## src/rtl/ripple_count_sampler.sv

```systemverilog
// ---------------------------------------------------------------------------
// ripple_count_sampler
//
// Purpose:
//   This block samples the raw outputs of an asynchronous ripple counter in
//   the clk domain. Each bit passes through a two-flop synchroniser. A
//   stability filter then discards the transient codes that appear while the
//   ripple counter settles. Each settled count change becomes one record
//   {wrap, data} in a small FIFO, which a consumer drains over valid/ready.
//
// Parameters:
//   WIDTH  - counter width sampled
//   STABLE - consecutive identical synchronised samples needed (1..15)
//   DEPTH  - FIFO entries (power of 2, >= 2)
//
// Ports:
//   clk        in   sampling clock, rising edge
//   reset      in   asynchronous active-low reset
//   q_in       in   [WIDTH]  raw ripple counter bits (asynchronous)
//   out_valid  out  FIFO head valid
//   out_ready  in   consumer accepts head
//   out_data   out  [WIDTH]  head record count value
//   out_wrap   out  head record wrap flag
//   level      out  [clog2(DEPTH)+1]  FIFO occupancy
//   overflow   out  sticky flag: a record was dropped
//   ovf_clr    in   synchronous clear of overflow
//   value      out  [WIDTH]  current settled count
//   wrap_count out  [8]  accepted wraps (only with RIPPLE_SAMPLER_WRAPCNT_EN)
//
// Optional feature macro: RIPPLE_SAMPLER_WRAPCNT_EN
// ---------------------------------------------------------------------------
module ripple_count_sampler #(
  parameter int WIDTH  = 4,
  parameter int STABLE = 2,
  parameter int DEPTH  = 4
) (
  input  logic                       clk,
  input  logic                       reset,
  input  logic [WIDTH-1:0]           q_in,
  output logic                       out_valid,
  input  logic                       out_ready,
  output logic [WIDTH-1:0]           out_data,
  output logic                       out_wrap,
  output logic [$clog2(DEPTH):0]     level,
  output logic                       overflow,
  input  logic                       ovf_clr,
  output logic [WIDTH-1:0]           value
`ifdef RIPPLE_SAMPLER_WRAPCNT_EN
  ,
  output logic [7:0]                 wrap_count
`endif
);

  localparam int PW = $clog2(DEPTH);
  localparam int LW = PW + 1;

  logic [WIDTH-1:0] r_s1;
  logic [WIDTH-1:0] r_s2;
  logic [WIDTH-1:0] r_cand;
  logic [3:0]       r_cnt;
  logic [WIDTH-1:0] r_value;

  logic [WIDTH:0]   r_mem [DEPTH];
  logic [PW-1:0]    r_wrPtr;
  logic [PW-1:0]    r_rdPtr;
  logic [LW-1:0]    r_level;
  logic [WIDTH:0]   r_hold;
  logic             r_ovf;

  logic             w_accept;
  logic             w_wrap;
  logic             w_full;
  logic             w_pop;
  logic             w_write;
  logic             w_drop;
  logic [WIDTH:0]   w_head;

  // Accept decision. When STABLE > 1, a value is accepted on the edge where
  // the candidate reaches its STABLE-th matching sample. This fires only
  // once per candidate, so a long-held value cannot be pushed twice. When
  // STABLE is 1, any synchronised change is accepted directly. In both
  // cases the accepted code equals r_s2.
  always_comb begin
    w_accept = 1'b0;
    if (STABLE == 1) begin
      w_accept = (r_s2 != r_value);
    end else begin
      w_accept = (r_s2 == r_cand) &&
                 (({1'b0, r_cnt} + 5'd1) == 5'(STABLE)) &&
                 (r_cand != r_value);
    end
  end

  // A record is a wrap when the new count is below the old one.
  assign w_wrap  = (r_s2 < r_value);

  assign w_full  = (r_level == LW'(DEPTH));
  assign w_pop   = (r_level != '0) && out_ready;
  // When the FIFO is full, a push still lands if the head leaves on the same edge.
  assign w_write = w_accept && (!w_full || w_pop);
  assign w_drop  = w_accept && w_full && !w_pop;
  assign w_head  = r_mem[r_rdPtr];

  // Synchroniser, stability filter and settled value.
  always_ff @(posedge clk or negedge reset) begin
    if (!reset) begin
      r_s1    <= '0;
      r_s2    <= '0;
      r_cand  <= '0;
      r_cnt   <= 4'(STABLE);
      r_value <= '0;
    end else begin
      r_s1 <= q_in;
      r_s2 <= r_s1;
      if (r_s2 != r_cand) begin
        r_cand <= r_s2;
        r_cnt  <= 4'd1;
      end else if (r_cnt < 4'(STABLE)) begin
        r_cnt <= r_cnt + 4'd1;
      end
      if (w_accept) begin
        r_value <= r_s2;
      end
    end
  end

  // FIFO storage, pointers and occupancy. On reset, the contents are cleared
  // so that the head reads as zero until the first push.
  always_ff @(posedge clk or negedge reset) begin
    if (!reset) begin
      for (int i = 0; i < DEPTH; i++) begin
        r_mem[i] <= '0;
      end
      r_wrPtr <= '0;
      r_rdPtr <= '0;
      r_level <= '0;
    end else begin
      if (w_write) begin
        r_mem[r_wrPtr] <= {w_wrap, r_s2};
        r_wrPtr        <= r_wrPtr + PW'(1);
      end
      if (w_pop) begin
        r_rdPtr <= r_rdPtr + PW'(1);
      end
      case ({w_write, w_pop})
        2'b10:   r_level <= r_level + LW'(1);
        2'b01:   r_level <= r_level - LW'(1);
        default: r_level <= r_level;
      endcase
    end
  end

  // r_hold tracks the head while the FIFO is non-empty. After the FIFO
  // drains, the outputs keep showing the last record instead of a stale slot.
  always_ff @(posedge clk or negedge reset) begin
    if (!reset) begin
      r_hold <= '0;
    end else if (r_level != '0) begin
      r_hold <= w_head;
    end
  end

  // Sticky overflow. A drop on the same edge as a clear keeps the flag set.
  always_ff @(posedge clk or negedge reset) begin
    if (!reset) begin
      r_ovf <= 1'b0;
    end else if (w_drop) begin
      r_ovf <= 1'b1;
    end else if (ovf_clr) begin
      r_ovf <= 1'b0;
    end
  end

`ifdef RIPPLE_SAMPLER_WRAPCNT_EN
  logic [7:0] r_wrapCnt;

  // Counts every accepted wrap, including wraps whose record was dropped.
  always_ff @(posedge clk or negedge reset) begin
    if (!reset) begin
      r_wrapCnt <= '0;
    end else if (w_accept && w_wrap) begin
      r_wrapCnt <= r_wrapCnt + 8'd1;
    end
  end

  assign wrap_count = r_wrapCnt;
`endif

  assign out_valid = (r_level != '0);
  assign out_data  = out_valid ? w_head[WIDTH-1:0] : r_hold[WIDTH-1:0];
  assign out_wrap  = out_valid ? w_head[WIDTH]     : r_hold[WIDTH];
  assign level     = r_level;
  assign overflow  = r_ovf;
  assign value     = r_value;

endmodule

```

## config.mk

```make
export PLATFORM = asap7
export DESIGN_NAME = ripple_count_sampler
export DESIGN_NICKNAME = d
export VERILOG_FILES = /design/src/rtl/ripple_count_sampler.sv
export SDC_FILE = /design/constraint.sdc
export NUM_CORES = 1
export LEC_CHECK = 0
export ABC_CLOCK_PERIOD_IN_PS = 602
export BUFFER_PORTS_ARGS = -buffer_cell BUFx2_ASAP7_75t_R
export CAP_MARGIN = 20
export CORE_MARGIN = 1.2
export CORE_UTILIZATION = 35
export CORNER = BC
export CTS_BUF_LIST = BUFx4_ASAP7_75t_R
export DETAILED_ROUTE_END_ITERATION = 7
export REMOVE_ABC_BUFFERS = 1
export SKIP_LAST_GASP = 1
export SLEW_MARGIN = 20
export SYNTH_ARGS = -nofsm -noshare
export SYNTH_HDL_FRONTEND = slang
export SYNTH_SLANG_ARGS = --single-unit
```

## constraint.sdc

```tcl
# times in ps, capacitances in fF
create_clock -name clk -period 602 [get_ports clk]
set_clock_uncertainty 20 [all_clocks]
set_input_delay 30.1 -clock clk [delete_from_list [all_inputs] [get_ports clk]]
set_output_delay 30.1 -clock clk [all_outputs]
set_load 2 [all_outputs]
```

==> results of run 1 <==
worst paths after layout:
kind	cells after the start	slack, ps	startpoint	to
worst max-delay path	5	302	level[0]$_DFFE_PN0P_	out_data[3]
worst min-delay path	1	-1	reset	r_hold[4]$_DFFE_PN0P_
worst max register to register	5	330	r_s2[3]$_DFF_PN0_	level[0]$_DFFE_PN0P_
worst min register to register	1	11	r_s1[2]$_DFF_PN0_	r_s2[2]$_DFF_PN0_
max in group asynchronous	1	497	reset	r_cnt[1]$_DFFE_PN1P_
min in group clk	3	0.8	out_ready	level[0]$_DFFE_PN0P_
worst max-delay path, cell delays in order (launching register included):
cell and delay (ps):
DFFASRHQNx1 59, AND3x1 47, INVx1 29, OA211x2 39
AOI21x1 12, BUFx2 18
Yosys cell counts, drive strengths merged:
| library cell | count | share of area (%) |
|---|---|---|
| AND2 | 6 | 1.4 |
| AND3 | 2 | 0.47 |
| AND4 | 3 | 0.86 |
| AO21 | 9 | 2.2 |
| AO221 | 1 | 0.39 |
| AOI21 | 6 | 1.9 |
| AOI211 | 1 | 0.47 |
| BUF | 13 | 2.9 |
| DFFASRHQN | 53 | 54 |
| INV | 31 | 3.6 |
| NAND2 | 29 | 6.8 |
| NOR2 | 4 | 0.94 |
| NOR3 | 1 | 0.43 |
| OA21 | 26 | 7.1 |
| OA211 | 13 | 4.1 |
| OA222 | 1 | 0.47 |
| OA31 | 1 | 0.59 |
| OAI21 | 2 | 0.63 |
| OAI22 | 1 | 0.39 |
| OR2 | 3 | 0.70 |
| OR3 | 11 | 2.6 |
| OR4 | 3 | 0.82 |
| OR5 | 5 | 1.6 |
| TIEHI | 1 | 0.12 |
| XNOR2 | 6 | 2.6 |
| XOR2 | 5 | 2.2 |
cells by family after synthesis:
kind of cell	after synthesis	share of synthesized area [%]
compound gates	61	18.1
xor+xnor	11	4.73
buf+inv	44	6.53
flops	53	53.9
other cells	1	0.117
simple gates	67	16.6
registers in the layout (all words and copies together), names as in the netlist:
signal	count
r_s2	4
r_rdPtr	2
value	4
r_mem	20
level	3
r_s1	4
overflow	1
r_wrPtr	2
r_cand	4
r_cnt	4
r_hold	5
layer usage:
metal  wire length [um]  vias to the layer above  global-route usage, %
M2                  269                     1314                   11.7
M4                   43                       16                   1.56
M3                  291                      114                   9.22
M7                    0                        -                      0
M1                    -                      906                      -
M6                    0                        0                      0
M5                   11                        0                   1.13
power groups by stage:
stage | Sequential (W) | Clock [W] | Combinational (W)
2_1_floorplan | 0.000234 | 0 | 0.000191
3_3_place_gp | 0.000242 | 0 | 0.000231
3_5_place_dp | 0.000242 | 0 | 0.000232
4_1_cts | 0.000238 | 0.0000657 | 0.000235
5_1_grt | 0.000242 | 0.0000692 | 0.000246
6_report | 0.000237 | 0.0000647 | 0.000233
per-stage QoR:
stage               utilization [%]  std cells
floorplan                         -        276
global placement               41.2        371
detailed placement             41.2        371
CTS                            43.2        397
global route                   43.2        397
finish                         43.2        397
layout make-up:
class                   count  area [um^2]  share of cell area (%)
well taps                  74         2.16                    4.88
clock buffers               6        0.612                    1.38
flip-flops and latches     53         20.1                    45.4
clock inverters             1       0.0583                   0.132
repair buffers             40         2.92                    6.59
inverters                  31         1.36                    3.07
tie cells                  53         2.32                    5.24
multi-input cells         139         14.7                    33.3
==> qor.txt, run 1 <==
Port Buf Inserts -> 21
Chip Height -> 12.7 um
vias per inst -> 5.92
Skew-Pair Late Insertion Delay -> 44 ps
total clock sinks -> 53
failing checks -> negative hold slack
wire length of the first global-routing pass -> 1040 um
vias in the first global route -> 2135
Syn. warnings -> 1
leakage -> 19.4 nW
Gate Count Post-Synth -> 237
mean post-synth cell area -> 0.157 um^2
Area Growth Syn to Fin -> 18.6%
DP Worst Slack -> 334 ps
clock share of power -> 12.1%
post-CTS resize count -> 0
First DRT Iteration DRCs -> 43
FILL cells -> 513
worst setup margin -> 302 ps
RSZ-0062 raised after global routing -> false
final worst-path cycle share -> 49.9%
setup TNS -> 0 ps
fin area -> 44.2 um^2
share of layout cells above drive strength 1 -> 34.4%
largest net degree at the start of global routing -> 54
Yosys reg bits -> 53
Max-Cap Viols -> 0
die area -> 162 um^2
Min-Delay Path Class -> in2async
status -> finished, violations left
die width -> 12.7 um
GRT Residual Overflow -> 0
sequential share of power -> 44.3%
drt total wl -> 616 um
Achievable Freq -> 3330 MHz
via count -> 2350
Seq/Total Area, Yosys -> 53.9%
drc violations -> 0
io pins -> 22
hpwl dp -> 426 um
pwr dens -> 12100 mW/mm^2
WL/cell -> 1.55 um
TritonCTS buffer count -> 5
Min Clock Period, post-route -> 300 ps
final hold vios -> 1
post-route ant nets -> 0
dpl cell area -> 42.2 um^2
Reg clk slew, reported paths -> 21 ps
WP data arrival -> 250 ps
max-slew violations -> 0
switch share -> 35.4%
worst rel slew slack -> 45.9%
routability cong. -> 0.546
Antenna diodes -> 0
critical path class -> reg2out
FP Rows -> 37
crit path max fanout -> 8
Critical Path Start Type -> flop
core area -> 102 um^2
Total Nets Final -> 331
Detailed Routing Iterations Pass 1 -> 2
Int Pwr -> 0.000346 W
WHS -> -1.00 ps
GRT Total Usage -> 4.82%
actual slew at the worst max-slew pin -> 173 ps
WP data required -> 552 ps
Comb pwr share -> 43.6%
highest-count cells in the layout ignoring fill and taps -> DFFASRHQNx1, TIEHIx1, BUFx2, INVx1, NAND2x1
Psw -> 0.000189 W
CTS tree -> built
VDD IR-drop max -> 0.00392 V
clk buf depth -> 2
post-CTS setup buffers -> 0
clock root cell -> BUFx4
Tot Pwr -> 0.000535 W
htree depth -> 2
Post-Syn Area -> 37.3 um^2
hold buffer count at CTS -> 19
Initial Utilization -> 36.4%
Finish-stage setup viols -> 0
Synth cell types -> 31
CP Capture Type -> output port
Power figures use the tool's default switching activity.
==> run 2: changes to the inputs <==
--- a/config.mk
+++ b/config.mk
@@ -5,7 +5,7 @@
 export SDC_FILE = /design/constraint.sdc
 export NUM_CORES = 1
 export LEC_CHECK = 0
-export ABC_CLOCK_PERIOD_IN_PS = 602
+export ABC_CLOCK_PERIOD_IN_PS = 310
 export BUFFER_PORTS_ARGS = -buffer_cell BUFx2_ASAP7_75t_R
 export CAP_MARGIN = 20
 export CORE_MARGIN = 1.2
==> constraint.sdc (replaced) <==
# times in ps, capacitances in fF
create_clock -name clk -period 310 [get_ports clk]
set_clock_uncertainty 20 [all_clocks]
set_input_delay 15.5 -clock clk [delete_from_list [all_inputs] [get_ports clk]]
set_output_delay 15.5 -clock clk [all_outputs]
set_load 2 [all_outputs]
==> run 2 against run 1 <==
Effect of this change:
- the flow now finishes without violations
- via count grew 4.0%
- worst setup slack worse by 270 ps
- combinational power grew 97%
- sequential power up 94%
- critical path depth unchanged
- first-iteration DRC count shrank 23%
- global-route usage grew 0.37 points
- hold slack improved by 3.1 ps
- largest power group unchanged
==> qor.txt, run 2 (same netlist as run 1, synthesis figures left out) <==
WP data arrival -> 246 ps
Achievable Freq -> 3550 MHz
leakage -> 20.2 nW
final worst-path cycle share -> 90.9%
clock root cell -> BUFx4
drt total wl -> 665 um
via count -> 2444
actual slew at the worst max-slew pin -> 107 ps
Min Clock Period, post-route -> 282 ps
worst rel slew slack -> 66.6%
WHS -> 2.10 ps
Max-Cap Viols -> 0
TritonCTS buffer count -> 5
max-slew violations -> 0
hpwl dp -> 450 um
setup TNS -> 0 ps
Finish-stage setup viols -> 0
WL M3 -> 324 um
Largest register FFs -> 20
GRT Residual Overflow -> 0
vias per inst -> 5.90
worst setup margin -> 28.3 ps
register with the most flip-flops -> r_mem
die width -> 12.7 um
WL/cell -> 1.61 um
fin util -> 44.4%
hold buffer count at CTS -> 33
vias in the first global route -> 2282
DP Worst Slack -> 48.6 ps
Reg clk slew, reported paths -> 22 ps
Crit path largest cell delay -> 61 ps
status -> finished, final reports clean
wire length of the first global-routing pass -> 1120 um
share of layout cells above drive strength 1 -> 37.6%
post-route ant nets -> 0
pwr dens -> 23100 mW/mm^2
clk buf depth -> 2
drc violations -> 0
Tot Pwr -> 0.00105 W
register area -> 20.1 um^2
core area -> 102 um^2
final hold vios -> 0
Area Growth Syn to Fin -> 22.0%
post-CTS setup buffers -> 0
total clock sinks -> 53
First DRT Iteration DRCs -> 33
htree depth -> 2
multi-input logic area -> 14.7 um^2
FILL cells -> 520
WP data required -> 275 ps
CP max stage cell -> DFFASRHQNx1
routability cong. -> 0.547
highest-count cells in the layout ignoring fill and taps -> BUFx2, DFFASRHQNx1, TIEHIx1, INVx1, NAND2x1
post-CTS resize count -> 0
most common cell after layout, fill and taps aside -> BUFx2
die area -> 162 um^2
largest net degree at the start of global routing -> 34
biggest regs -> r_mem x20, r_hold x5
VDD IR-drop max -> 0.00721 V
Detailed Routing Iterations Pass 1 -> 3
Antenna diodes -> 0
critical path class -> reg2out
FP Rows -> 37
crit-path cells -> AND3x1, INVx1, OA211x2, AOI21x1, BUFx2
Skew-Pair Late Insertion Delay -> 44 ps
Chip Height -> 12.7 um
Port Buf Inserts -> 21
uppermost layer routed -> M5
Total Nets Final -> 347
r2r setup slk -> 42 ps
CP Capture Type -> output port
WL M2 -> 284 um
Critical Path Start Type -> flop
Buffers & Inverters on Critical Path -> 2
M4 wire len -> 45 um
RSZ-0062 raised after global routing -> false
Initial Utilization -> 36.4%
Min-Delay Path Class -> in2reg
io pins -> 22
CTS tree -> built
cell family with most CP delay -> flip-flops
GRT Total Usage -> 5.20%
crit path max fanout -> 8
## run 2: cell types whose count changed in the layout (fill, tap and decap cells not counted), sizes merged
cell / change
INV: +1
BUF: +16
## run 2: final timing paths
check                                           from                endpoint  cells after the start
worst max register to register     r_s2[3]$_DFF_PN0_    r_mem[3]$_DFFE_PN0P_                      5
worst min register to register     r_s1[0]$_DFF_PN0_       r_s2[0]$_DFF_PN0_                      1
worst min-delay path                       out_ready    overflow$_DFFE_PN0P_                      5
max in group asynchronous                      reset  r_wrPtr[1]$_DFFE_PN0P_                      6
min in group asynchronous                      reset    r_cnt[1]$_DFFE_PN1P_                      6
worst max-delay path            level[1]$_DFFE_PN0P_                out_wrap                      5
## run 2: through the flow
stage / cell area [um^2] / instances
after floorplan: 38.5 / 276
after global placement: 42.4 / 373
after detailed placement: 42.4 / 373
after CTS: 45.5 / 414
after global routing: 45.5 / 414
final: 45.5 / 414
## run 2: layer usage
| layer | vias to the layer above | GRT usage (%) |
|---|---|---|
| M1 | 939 | - |
| M2 | 1400 | 12.2 |
| M3 | 91 | 10.4 |
| M4 | 14 | 1.75 |
| M5 | 0 | 1.00 |
| M6 | 0 | 0 |
| M7 | - | 0 |
## run 2: tightest hold or removal path, stage by stage
cell,delay (ps)
BUFx2,10
BUFx2,17
OR4x1,18
OAI22x1,7
BUFx2,12
## run 2: where the power goes
part,switching [W],internal [W],total [W]
sequential,0.0000977,0.000363,0.000460
combinational,0.000195,0.000264,0.000459
clock,0.0000810,0.0000494,0.000130
total,0.000374,0.000676,0.00105
## run 2: layout make-up
type | instances | share of cell area [%]
flip-flops and latches | 53 | 44.2
tie cells | 53 | 5.09
clock buffers | 6 | 1.35
multi-input cells | 139 | 32.4
inverters | 31 | 2.98
repair buffers | 56 | 9.04
clock inverters | 2 | 0.288
well taps | 74 | 4.74
